<file path="config.mk">
export PLATFORM = asap7
export DESIGN_NAME = fault_campaign_ctrl
export DESIGN_NICKNAME = d
export VERILOG_FILES = /design/src/rtl/campaign_pkg.sv /design/src/rtl/campaign_lfsr.sv /design/src/rtl/fault_campaign_ctrl.sv
export SDC_FILE = /design/constraint.sdc
export NUM_CORES = 1
export LEC_CHECK = 0
export ABC_AREA = 0
export ABC_CLOCK_PERIOD_IN_PS = 858
export BUFFER_PORTS_ARGS = -buffer_cell BUFx2_ASAP7_75t_R
export CORE_MARGIN = 1.5
export CORE_UTILIZATION = 35
export CORNER = TC
export CTS_CLUSTER_DIAMETER = 10
export CTS_CLUSTER_SIZE = 16
export DETAILED_ROUTE_END_ITERATION = 7
export GPL_TIMING_DRIVEN = 1
export HOLD_SLACK_MARGIN = 15.0
export SLEW_MARGIN = 20
export SYNTH_ARGS = -nofsm -noshare
export SYNTH_HDL_FRONTEND = slang
export SYNTH_HIERARCHICAL = 1
export SYNTH_MINIMUM_KEEP_SIZE = 0
export SYNTH_SLANG_ARGS = --single-unit
</file>
<file path="constraint.sdc">
# times in ps, capacitances in fF
create_clock -name clk -period 858 [get_ports clk]
set_input_delay 128.7 -clock clk [delete_from_list [all_inputs] [get_ports clk]]
set_output_delay 128.7 -clock clk [all_outputs]
set_load 1 [all_outputs]
</file>
<file path="src/rtl/campaign_pkg.sv">
// Shared types and PRNG helpers for the fault-injection campaign controller.
// Two-tap Fibonacci LFSR taps are tabulated per width so other benchmarks can reuse the PRNG.
package campaign_pkg;

    typedef enum logic [1:0] {
        IDLE,
        RUN,
        DRAIN,
        DONE
    } state_t;

    localparam int LFSR_MAX_W = 64;

    typedef logic [5:0] tap_t;

    // The high tap is always the MSB for a Fibonacci x^w + x^k + 1 polynomial.
    function automatic tap_t lfsr_tap_hi(input int w);
        return tap_t'(w - 1);
    endfunction

    function automatic tap_t lfsr_tap_lo(input int w);
        case (w)
            36:      return tap_t'(24);
            33:      return tap_t'(19);
            31:      return tap_t'(27);
            28:      return tap_t'(24);
            25:      return tap_t'(21);
            23:      return tap_t'(17);
            20:      return tap_t'(16);
            17:      return tap_t'(13);
            15:      return tap_t'(13);
            default: return tap_t'(w - 2);
        endcase
    endfunction

    // Bits above the caller's width are don't-care; the caller truncates the result.
    function automatic logic [LFSR_MAX_W-1:0] lfsr_next(
        input logic [LFSR_MAX_W-1:0] cur,
        input tap_t                  hi,
        input tap_t                  lo
    );
        return {cur[LFSR_MAX_W-2:0], cur[hi] ^ cur[lo]};
    endfunction

endpackage

</file>
<file path="src/rtl/campaign_lfsr.sv">
// Loadable Fibonacci LFSR used as the vector source of a fault campaign.
// A zero seed is replaced by 1 so the register can never lock up in the all-zero state.
module campaign_lfsr
    import campaign_pkg::*;
#(
    parameter int W = 36
) (
    input  logic         clk,
    input  logic         rst_n,
    input  logic         load,
    input  logic         enable,
    input  logic [W-1:0] seed,
    output logic [W-1:0] state
);

    localparam tap_t TAP_HI = lfsr_tap_hi(W);
    localparam tap_t TAP_LO = lfsr_tap_lo(W);

    logic [W-1:0] next_state;

    assign next_state = W'(lfsr_next(LFSR_MAX_W'(state), TAP_HI, TAP_LO));

    // NOTE: sequential state is updated with non-blocking assignments only, so every
    // register samples the pre-edge values regardless of block evaluation order.
    always_ff @(posedge clk) begin
        if (!rst_n) begin
            state <= '0;
        end else if (load) begin
            state <= (seed == '0) ? W'(1) : seed;
        end else if (enable) begin
            state <= next_state;
        end
    end

endmodule

</file>
<file path="src/rtl/fault_campaign_ctrl.sv">
// Streams LFSR vectors into a faulty and a golden benchmark wrapper in lock-step and
// compares their outputs LAT edges later, accumulating mismatch statistics for the host.
module fault_campaign_ctrl
    import campaign_pkg::*;
#(
    parameter int IN_W  = 36,
    parameter int OUT_W = 7,
    parameter int LAT   = 2,
    parameter int CNT_W = 32
) (
    input  logic             clk,
    input  logic             rst_n,
    input  logic             start,
    input  logic             abort,
    input  logic [CNT_W-1:0] num_vectors,
    input  logic [IN_W-1:0]  seed,
    output logic [IN_W-1:0]  dut_in,
    output logic             inj_en,
    input  logic [OUT_W-1:0] dut_out,
    input  logic [OUT_W-1:0] gold_out,
    output logic             busy,
    output logic             done,
    output logic [CNT_W-1:0] vec_count,
    output logic [CNT_W-1:0] err_count,
    output logic [OUT_W-1:0] err_bits
);

    localparam logic [CNT_W-1:0] ONE = CNT_W'(1);

    state_t           st;
    logic [LAT-1:0]   vpipe;
    logic [LAT-1:0]   vpipe_next;
    logic [CNT_W-1:0] remaining;
    logic             accept_start;
    logic             issue;
    logic             compare;
    logic [OUT_W-1:0] mism;

    // NOTE: every signal written here gets a value on every path first, so no latch
    // can be inferred even if a later branch is edited.
    always_comb begin
        accept_start = 1'b0;
        issue        = 1'b0;
        if ((st == IDLE) || (st == DONE)) begin
            accept_start = start;
        end
        if (st == RUN) begin
            issue = !abort;
        end
        vpipe_next = LAT'({vpipe, issue});
        compare    = vpipe[LAT-1];
        mism       = dut_out ^ gold_out;
    end

    campaign_lfsr #(
        .W(IN_W)
    ) u_lfsr (
        .clk    (clk),
        .rst_n  (rst_n),
        .load   (accept_start),
        .enable (issue),
        .seed   (seed),
        .state  (dut_in)
    );

    // Valid pipe and result counters; a vector is scored the edge after its valid bit exits.
    always_ff @(posedge clk) begin
        if (!rst_n) begin
            vpipe     <= '0;
            vec_count <= '0;
            err_count <= '0;
            err_bits  <= '0;
        end else begin
            vpipe <= vpipe_next;
            if (accept_start) begin
                vec_count <= '0;
                err_count <= '0;
                err_bits  <= '0;
            end else if (compare) begin
                vec_count <= vec_count + ONE;
                err_bits  <= err_bits | mism;
                if ((|mism) && (err_count != '1)) begin
                    err_count <= err_count + ONE;
                end
            end
        end
    end

    // Campaign FSM with registered status outputs.
    always_ff @(posedge clk) begin
        if (!rst_n) begin
            st        <= IDLE;
            remaining <= '0;
            busy      <= 1'b0;
            done      <= 1'b0;
            inj_en    <= 1'b0;
        end else begin
            unique case (st)
                IDLE, DONE: begin
                    if (start) begin
                        remaining <= num_vectors;
                        done      <= 1'b0;
                        if (num_vectors == '0) begin
                            st     <= DONE;
                            busy   <= 1'b0;
                            inj_en <= 1'b0;
                        end else begin
                            st     <= RUN;
                            busy   <= 1'b1;
                            inj_en <= 1'b1;
                        end
                    end else if (st == DONE) begin
                        done <= 1'b1;
                    end
                end
                RUN: begin
                    if (issue) begin
                        remaining <= remaining - ONE;
                    end
                    if (abort || (remaining == ONE)) begin
                        st <= DRAIN;
                    end
                end
                DRAIN: begin
                    if (vpipe == '0) begin
                        st     <= DONE;
                        busy   <= 1'b0;
                        inj_en <= 1'b0;
                        done   <= 1'b1;
                    end
                end
                default: begin
                    st     <= IDLE;
                    busy   <= 1'b0;
                    inj_en <= 1'b0;
                    done   <= 1'b0;
                end
            endcase
        end
    end

endmodule

</file>
Yosys cells after proc, flatten, opt, wreduce, memory -nomap -nowiden
Index checks and enable logic that the tools add are counted.

RAM bits: 0. Flip-flop bits (word level): 145. Bits in latches: 0. Memories kept: 0. ROM bits: 0.

Divide/modulo/power cells: 0. Bitwise operators: 4. Equal/unequal tests: 10. Multiply operators: 0. Reduce and logical (&&, ||, !) cells: 19. Shifts and indexed selects: 0. Muxes and demuxes: 21. $add $sub $neg: 3. Magnitude comparators: 0.

Operator list (count): $mux 36 (3); $add 32x1->32 const B (2); $mux 32 (2); $pmux 32 s2 (1); $logic_not 36->1 (1); $eq 32x1->1 const B (1); $logic_not 32->1 (1); $ne 32x32->1 const B (1); $sub 32x1->32 const B (1); $reduce_and 3->1 (4); $mux 1 (8); $mux 2 (4); $or 7x7->7 (1); $reduce_or 7->1 (1); $xor 7x7->7 (1); $ne 2x2->1 const B (3); $pmux 2 s3 (1); $reduce_bool 2->1 (3); $eq 2x2->1 const B (2); $logic_not 2->1 (2); $pmux 1 s2 (2); $reduce_or 2->1 (2); $ne 3x3->1 const B (1); $eq 2x1->1 const B (1); 7 further kinds (8).

Logic depth before layout (Yosys ltp)
Gate-level depths: netlist (run 1).

Depth after elaboration: 4. Gate-level depth with buffers: 10.

By module
The synthesis (run 1) kept the hierarchy.

By module, submodules not included: fault_campaign_ctrl (cells an instance 722, area each 87.407 µm², instances 1); campaign_lfsr (cells an instance 248, area each 28.621 µm², instances 1).

Worst setup path before layout (run 1)
No wires, ideal clock.

Kind: reg-to-reg. Start point: register vec_count[0]. End point: register vec_count[26]. Arrival time: 357.1 ps. Cell stages (with the launch flop): 9. Data required time: 837.8 ps. Path slack: 480.7 ps. Cell sequence: DFFHQNx1 > OR5x1 > BUFx3 > OR5x1 > OR4x1 > BUFx6f > OR4x1 > OAI21x1 > AND3x2.

Longest elaborated chain between the ends: 1.

Ends and longest elaborated chain: from (decl) (RTL line fault_campaign_ctrl.sv:23) `output logic [CNT_W-1:0] vec_count,`; from (signal assigned) (RTL line fault_campaign_ctrl.sv:80) `vec_count <= vec_count + ONE;`; $add 32x1->32 (RTL line fault_campaign_ctrl.sv:80).

No other way between the ends. A chain may end at the register's enable or synchronous reset.

Final worst setup path (run 1)
Start point: register st[1]. End point: register u_lfsr.state[32].

Elaborated cells between the ends (all ways): 8. Those cells by class: 2 x eq/ne; 3 x mux; 3 x reduce/logical.

RTL lines: from (decl) (RTL line fault_campaign_ctrl.sv:30) `state_t st;`; from (signal assigned) (RTL line fault_campaign_ctrl.sv:92) `st <= IDLE;`; from (signal assigned) (RTL line fault_campaign_ctrl.sv:104) `st <= DONE;`; from (signal assigned) (RTL line fault_campaign_ctrl.sv:108) `st <= RUN;`; $eq 2x1->1 (RTL line fault_campaign_ctrl.sv:47) `if (st == RUN) begin`; $mux 1 (RTL line fault_campaign_ctrl.sv:47); via issue (RTL line fault_campaign_ctrl.sv:35) `logic issue;`; $reduce_bool 2->1 (no line); to (signal assigned) (RTL line campaign_lfsr.sv:29) `state <= (seed == '0) ? W'(1) : seed;`; to (signal assigned) (RTL line campaign_lfsr.sv:31) `state <= next_state;`; to (decl) (RTL line campaign_lfsr.sv:13) `output logic [W-1:0] state`.

The timed path passes the listed nets, and every way through them passes these cells.

==> results of run 1 <==
## metrics by stage
step,cells,util,hold slack (ps)
2_1_floorplan,970,-,53.76
3_3_place_gp,1245,0.4028,55.05
3_5_place_dp,1245,0.4028,56.69
4_1_cts,1277,0.4226,52.73
5_1_grt,1277,0.4226,54.58
6_report,1277,0.4226,52.77
## worst paths after layout
path | slack (ps) | to
worst max-delay path | 392 | u_lfsr/state[32]
worst min-delay path | 53 | vpipe[1]
worst max register to register | 392 | u_lfsr/state[32]
worst min register to register | 53 | vpipe[1]
## state kept, by name, summed over array words and instances, names as in the netlist
register,flops
vec_count,32
st,2
u_lfsr/state,36
busy,1
err_bits,7
remaining,32
done,1
err_count,32
vpipe,2
## per-layer routing
layer  vias up  part of all wire
M2        4907              0.42
M1        3686                 -
M4         137             0.070
M6           0                 0
M7           -                 0
M5           0             0.049
M3         463              0.46
## cell usage in the layout, fill, tap and decap left out, types with 11 or more instances in the layout
master,netlist,final
NOR2x1,22,22
NAND2x1,76,76
INVx1,132,131
AO32x1,11,11
AND4x1,32,32
OR4x1,36,36
BUFx10,0,16
AND3x1,65,65
OA211x2,46,46
DFFHQNx1,145,145
OR2x2,15,15
OR5x1,19,19
BUFx2,50,195
AO21x1,65,65
OR3x1,33,33
AND2x2,81,81
OA21x2,41,41
OAI21x1,27,27
XNOR2x2,18,18
AOI21x1,17,17
## logic make-up after synthesis
group / Yosys count / synth area share
buf+inv: 190 / 0.08758
flops: 145 / 0.3644
compound gates: 225 / 0.2096
simple gates: 391 / 0.3121
xor+xnor: 19 / 0.02626
## worst max-delay path: stages, from the launching register on
cell and delay, ps:
DFFHQNx1 93, INVx1 28, OR3x1 58, INVx2 96, BUFx3 75, NAND2x1 14
OA211x2 37, AO21x1 22, AND2x2 19
## area by class of cell
class / count / area share
multi-input combinational: 635 / 0.4654
clock buffer: 17 / 0.02465
sequential: 145 / 0.3095
inverter: 133 / 0.04290
tap: 132 / 0.02817
clock inverter: 15 / 0.02220
timing repair buffer: 200 / 0.1072
## report_power, final
group / switching (mW) / internal [mW] / total, mW
sequential: 0.0164 / 0.224 / 0.240
combinational: 0.0840 / 0.0826 / 0.167
clock: 0.0996 / 0.0944 / 0.194
==> flow_metrics.py, run 1 <==
metrics = {
    "outcome": {
        "status": "completed",
    },
    "detailed_routing": {
        "ant_nets": 0,
        "drc": 0,
        "routed_wirelength_um": 2855,
        "drt-wirelength-per-cell_um": 2.236,
        "wl_m4_um": 201,
        "wirelength_m2_um": 1206,
        "first_iter_violations": 181,
        "vias": 9193,
        "firstDrtPassIters": 4,
        "viasPerCell": 7.199,
        "dr_wl_m3_um": 1307,
    },
    "synthesis": {
        "synth_top_area_cell": "DFFHQNx1",
        "syn-mean-instance-area_um2": 0.1196,
        "synthTopCellsByArea": "DFFHQNx1 (36%), AND2x2 (6.1%), NAND2x1 (5.7%)",
        "ys_ff_latch": 145,
        "synth-main-ff-cell": "DFFHQNx1",
        "synth_top_area_share": 0.3644,
        "ys_types": 33,
        "synth.most_common_cell": "DFFHQNx1",
        "async_flop_share": 0,
        "yosysSeqAreaShare": 0.3644,
        "synthCells": 970,
        "ys_warn_count": 33,
        "syn-num-nets": 1056,
        "syn-cell-area_um2": 116.0,
        "synth_common_cells": "DFFHQNx1 (145), INVx1 (132), AND2x2 (81)",
    },
    "grt": {
        "grt_overflow_total": 0,
        "grtUsagem4": 0.02226,
        "grt.total_usage": 0.07470,
        "grt_pass1_vias": 8450,
        "grt_max_degree": 60,
        "grt_util_m2": 0.1713,
        "m3_usage": 0.1427,
        "grt_pass1_wl_um": 4410,
        "grt-busiest-layer": "M2",
    },
    "timing": {
        "finalCriticalPeriod_ps": 466.0,
        "hold_violations": 0,
        "final.setup_skew_ps": 6.676,
        "max_freq_ghz": 2.146,
        "tightestPinTransition_ps": 223.8,
        "maxSlewHeadroom": 0.3007,
        "rsz0062_at_grt": "no",
        "tns_ps": 0,
        "worst_slack_ps": 392.0,
        "drv_slew": 0,
        "fin_crit_sh": 0.5431,
        "setup_viol": 0,
    },
    "setup_path": {
        "path_class": "flop to flop",
        "reg2regPathDepth": 8,
        "worst-path-max-fanout": 47,
        "cp_data_required_time_ps": 938,
        "crit_start": "st[1]",
        "critPathLaunchType": "flop",
        "timing.rr.start": "st[1]",
        "critPathArrivalTime_ps": 546,
        "cp-end-kind": "flop",
    },
    "placement": {
        "port_buffers": 195,
        "dpl-instance-area_um2": 130.2,
        "gp_congestion": 0.5522,
        "pre_cts_ws_ps": 377.3,
        "hpwl_um": 2126,
    },
    "clocking": {
        "cts-htree-levels": 4,
        "hold_buffers": 0,
        "numCtsBuffers": 17,
        "clk-insertion-delay-late_ps": 88,
        "cts_tree": "built",
        "clk_pin_slew_ps": 17,
        "clock_sinks": 145,
        "cts_resized": 0,
        "cts_setup_buffers": 0,
        "root_buffer": "BUFx4",
        "clk_path_buf_depth": 2,
    },
    "layout": {
        "fin_nets": 1218,
        "diodes": 0,
        "fillers": 1703,
        "syn_to_final_growth_pct": 17.76,
        "drive_gt1_frac": 0.3825,
        "design_area_um2": 136.6,
        "seq_area_um2": 42.28,
        "multi_input_area_um2": 63.58,
    },
    "power": {
        "power.total_uw": 601.0,
        "leakagePower_nw": 125.6,
        "power_density_mw_per_mm2": 4399,
        "vdd_drop_max_uv": 1140,
    },
    "worst_hold_path": {
        "hold_path.startpoint": "vpipe[0]",
        "hold_depth": 1,
        "holdCritPathClass": "flop to flop",
    },
    "floorplan": {
        "rows": 66,
        "coreArea_um2": 323.3,
        "die_h_um": 21.21,
        "die_area_um2": 449.7,
        "start_util": 0.3589,
        "io_pins": 196,
        "dieWidth_um": 21.21,
    },
    "job": {
        "cap_violations": 0,
    },
}
No activity file was read; power rests on OpenSTA's default activity.
==> run 2, diff against run 1 <==
- ABC_CLOCK_PERIOD_IN_PS: 858 -> 490
- clock period: 858 -> 490 ps (I/O delays scaled with it)
==> flow_metrics.py, run 2 (synthesized netlist as in run 1, its figures left out) <==
metrics = {
    "outcome": {
        "status": "completed",
    },
    "placement": {
        "gp_congestion": 0.5571,
        "dpl-instance-area_um2": 130.5,
        "port_buffers": 195,
        "hpwl_um": 2120,
        "pre_cts_ws_ps": 85.57,
    },
    "setup_path": {
        "worstPathCellList": "OR5x1 > OR5x1 > OR4x1 > OR4x1 > OAI21x1 > AND3x2",
        "path_buf_inv": 0,
        "cp_slowest_cell": "OR5x1",
        "critPathLaunchType": "flop",
        "max_stage_delay_ps": 72,
        "crit_family": "simple AND/OR/NAND/NOR gates",
        "cp-end-kind": "flop",
        "worst-path-max-fanout": 10,
        "cp_data_required_time_ps": 565,
        "critPathArrivalTime_ps": 476,
        "path_class": "flop to flop",
    },
    "floorplan": {
        "io_pins": 196,
        "die_area_um2": 449.7,
        "dieWidth_um": 21.21,
        "start_util": 0.3589,
        "coreArea_um2": 323.3,
        "die_h_um": 21.21,
        "rows": 66,
    },
    "detailed_routing": {
        "firstDrtPassIters": 4,
        "ant_nets": 0,
        "vias": 9316,
        "viasPerCell": 7.278,
        "drt-wirelength-per-cell_um": 2.236,
        "routed_wirelength_um": 2862,
        "first_iter_violations": 271,
        "drc": 0,
    },
    "clocking": {
        "clk_pin_slew_ps": 19,
        "clock_sinks": 145,
        "cts_tree": "built",
        "cts_resized": 0,
        "root_buffer": "BUFx4",
        "clk_path_buf_depth": 2,
        "cts-htree-levels": 4,
        "numCtsBuffers": 17,
        "hold_buffers": 1,
        "cts_setup_buffers": 0,
        "clk-insertion-delay-late_ps": 89,
    },
    "timing": {
        "drv_slew": 0,
        "finalCriticalPeriod_ps": 401.4,
        "hold_slack_ps": 23.25,
        "rsz0062_at_grt": "no",
        "final.setup_skew_ps": 7.240,
        "worst_slack_ps": 88.59,
        "tns_ps": 0,
        "hold_violations": 0,
        "setup_viol": 0,
        "fin_crit_sh": 0.8192,
        "maxSlewHeadroom": 0.4577,
        "max_freq_ghz": 2.491,
        "tightestPinTransition_ps": 173.5,
    },
    "grt": {
        "grt_pass1_wl_um": 4411,
        "grt_overflow_total": 0,
        "grt.total_usage": 0.07522,
        "grt_pass1_vias": 8477,
        "grt_max_degree": 75,
    },
    "layout": {
        "final_common_cell": "BUFx2",
        "mostFrequentLayoutCells": "BUFx2 (196), DFFHQNx1 (145), INVx1 (131)",
        "drive_gt1_frac": 0.3841,
        "design_area_um2": 137.6,
        "fin_nets": 1221,
        "largest-register": "u_lfsr/state",
        "diodes": 0,
        "syn_to_final_growth_pct": 18.62,
        "largest_register_ffs": 36,
    },
    "power": {
        "p_sw_uw": 354.9,
        "swShare": 0.3326,
        "power.total_mw": 1.067,
        "vdd_drop_max_uv": 2311,
        "p_clk_frac": 0.332,
        "power_frac_seq": 0.394,
        "power_density_mw_per_mm2": 7752,
        "leakagePower_nw": 126.8,
        "power.internal_uw": 712.0,
        "comb_power_share": 0.275,
    },
    "worst_hold_path": {
        "holdCritPathClass": "primary input to flop",
    },
    "job": {
        "cap_violations": 0,
    },
}
[run 2: cell types whose count changed in the layout (fill, tap and decap cells not counted), sizes merged]
cell,before,now
BUF,217,221
CKINVDC,6,8
INV,142,139
[run 2: final timing paths]
path                            slack, ps  cells after the start          from         endpoint
worst max register to register         89                      6  vec_count[0]    vec_count[26]
worst max-delay path                   89                      6  vec_count[0]    vec_count[26]
worst min-delay path                   23                      3       seed[1]  u_lfsr/state[1]
worst min register to register         55                      1      vpipe[0]         vpipe[1]
[run 2: tightest hold or removal path, cell delays in order]
cell and delay [ps]:
BUFx2 16, AO21x1 19, AND2x2 18
[run 2: power groups by stage]
stage | Clock, mW | Combinational, mW | Sequential (mW)
after floorplan | 0 | 0.248 | 0.426
after global placement | 0 | 0.292 | 0.433
after detailed placement | 0 | 0.292 | 0.432
after CTS | 0.360 | 0.293 | 0.420
after global routing | 0.370 | 0.307 | 0.421
final | 0.354 | 0.293 | 0.420
[run 2: area by class of cell]
type | instances | area (µm²)
clock buffer | 18 | 3.572
clock inverter | 14 | 3.470
fill | 1697 | 185.7
inverter | 133 | 5.861
multi-input combinational | 635 | 63.58
sequential | 145 | 42.28
tap | 132 | 3.849
timing repair buffer | 203 | 15.02
[run 2: metrics by stage]
stage               utilization  instances
floorplan                     -        970
global placement         0.4037       1247
detailed placement       0.4037       1247
CTS                      0.4257       1280
global route             0.4257       1280
finish                   0.4257       1280
[run 2: per-layer routing]
metal | wire length (µm) | track usage | part of all wire | vias up
M7 | 0 | 0 | 0 | -
M3 | 1321 | 0.1421 | 0.46 | 547
M5 | 131 | 0.02726 | 0.046 | 0
M1 | - | - | - | 3692
M2 | 1182 | 0.1763 | 0.41 | 4939
M6 | 0 | 0 | 0 | 0
M4 | 227 | 0.02209 | 0.079 | 138
==> run 3, diff against run 2 <==
- ABC_CLOCK_PERIOD_IN_PS: 490 -> 340
- clock period: 490 -> 340 ps (I/O delays scaled with it)
==> flow_metrics.py, run 3 (synthesized netlist as in run 1, its figures left out) <==
metrics = {
    "outcome": {
        "status": "finished, violations left",
        "violations": "setup timing",
    },
    "placement": {
        "pre_cts_ws_ps": -7.578,
        "port_buffers": 195,
        "dpl.cell_count": 1311,
        "dpl-instance-area_um2": 136.5,
        "hpwl_um": 2227,
        "gp_congestion": 0.5617,
    },
    "grt": {
        "grt_overflow_total": 0,
        "grt_pass1_wl_um": 4619,
        "grt_pass1_vias": 9156,
        "grt_max_degree": 71,
        "grt.total_usage": 0.07808,
    },
    "layout": {
        "final_common_cell": "BUFx2",
        "fin_nets": 1359,
        "mostFrequentLayoutCells": "BUFx2 (268), DFFHQNx1 (145), INVx1 (131)",
        "diodes": 0,
        "fin_cells": 1418,
        "syn_to_final_growth_pct": 28.01,
        "utilization": 0.4594,
        "largest_register_ffs": 36,
        "design_area_um2": 148.5,
        "drive_gt1_frac": 0.4518,
        "largest-register": "u_lfsr/state",
        "fillers": 1733,
    },
    "timing": {
        "drv_slew": 0,
        "hold_violations": 0,
        "finalCriticalPeriod_ps": 345.5,
        "max_freq_ghz": 2.894,
        "hold_slack_ps": 18.68,
        "final.setup_skew_ps": 6.750,
        "maxSlewHeadroom": 0.6058,
        "tightestPinTransition_ps": 126.2,
        "worst_slack_ps": -5.492,
        "fin_crit_sh": 1.016,
        "rsz0062_at_grt": "yes",
        "setup_viol": 1,
    },
    "power": {
        "power.internal_mw": 1.145,
        "p_clk_frac": 0.349,
        "power_density_mw_per_mm2": 10970,
        "leakagePower_nw": 146.9,
        "swShare": 0.2969,
        "p_sw_uw": 483.8,
        "comb_power_share": 0.282,
        "power_frac_seq": 0.369,
        "vdd_drop_max_uv": 4026,
    },
    "floorplan": {
        "start_util": 0.3589,
        "coreArea_um2": 323.3,
        "die_h_um": 21.21,
        "dieWidth_um": 21.21,
        "rows": 66,
        "io_pins": 196,
        "die_area_um2": 449.7,
    },
    "clocking": {
        "clk_path_buf_depth": 2,
        "numCtsBuffers": 17,
        "clock_sinks": 145,
        "cts_tree": "built",
        "cts-htree-levels": 4,
        "root_buffer": "BUFx4",
        "clk-insertion-delay-late_ps": 86,
        "clk_pin_slew_ps": 19,
    },
    "setup_path": {
        "worst-path-max-fanout": 5,
        "cp_data_required_time_ps": 411,
        "path_class": "flop to flop",
        "cp-end-kind": "flop",
        "critPathLaunchType": "flop",
        "critPathArrivalTime_ps": 416,
    },
    "detailed_routing": {
        "drt-wirelength-per-cell_um": 2.090,
        "top_layer": "M5",
        "vias": 9831,
        "wirelength_m2_um": 1184,
        "first_iter_violations": 218,
        "drc": 0,
        "firstDrtPassIters": 4,
        "dr_wl_m3_um": 1420,
        "ant_nets": 0,
        "viasPerCell": 6.933,
        "wl_m4_um": 230,
        "routed_wirelength_um": 2963,
    },
    "worst_hold_path": {
        "holdCritPathClass": "primary input to flop",
    },
    "job": {
        "cap_violations": 0,
    },
}
## run 3: cell types whose count changed in the layout (fill, tap and decap cells not counted), sizes merged
| cell | delta |
|---|---|
| INV | +2 |
| CKINVDC | -7 |
| BUF | +143 |
## run 3: path summary, 6_finish.rpt
check	startpoint	end	slack [ps]	depth (start not counted)
hold reg to reg	vpipe[0]	vpipe[1]	56	1
hold / removal	num_vectors[15]	remaining[15]	19	5
setup reg to reg	vec_count[3]	vec_count[31]	-5	7
setup / recovery	vec_count[3]	vec_count[31]	-5	7
## run 3: area by class of cell
| cell class | count | area (µm²) | area share |
|---|---|---|---|
| Clock buffer | 23 | 5.293 | 0.03563 |
| Clock inverter | 9 | 1.123 | 0.007559 |
| Timing Repair Buffer | 341 | 26.39 | 0.1777 |
| Tap cell | 132 | 3.849 | 0.02592 |
| Sequential cell | 145 | 42.28 | 0.2847 |
| Inverter | 133 | 5.861 | 0.03946 |
| Multi-Input combinational cell | 635 | 63.73 | 0.4291 |
## run 3: power groups by stage
stage,Combinational (mW),Sequential (mW),Clock [mW]
2_1_floorplan,0.357,0.614,0
3_3_place_gp,0.441,0.618,0
3_5_place_dp,0.443,0.618,0
4_1_cts,0.460,0.601,0.575
5_1_grt,0.482,0.603,0.590
6_report,0.459,0.601,0.569
## run 3: metal layers
metal / track usage / vias to the layer above
M1: - / 3967
M5: 0.02549 / 0
M3: 0.1528 / 512
M2: 0.1783 / 5222
M6: 0 / 0
M7: 0 / -
M4: 0.02397 / 130
## run 3: worst max-delay path: stages, from the launching register on
cell and delay, ps:
DFFHQNx1 53, OR5x1 57, OR5x1 57, BUFx3 27
OR3x1 33, OR5x1 54, XNOR2x2 32, AND2x2 19
## run 3: per-stage QoR
| stage | setup TNS [ps] | power, mW |
|---|---|---|
| final | -5.492 | 1.629 |
| after global routing | -10.48 | 1.675 |
| after CTS | -7.126 | 1.636 |
| after detailed placement | -8.274 | 1.060 |
| after global placement | -6.903 | 1.059 |
| after floorplan | -139.5 | 0.9708 |
## run 3: timing repair
action | CTS | global route
endpoints found under the setup margin | 1 | 6
gates resized for setup | 0 | 2
hold buffers | 71 | 2
pin swaps | 4 | 4
setup buffers | 1 | 1
endpoints found under the hold margin | 64 | 2
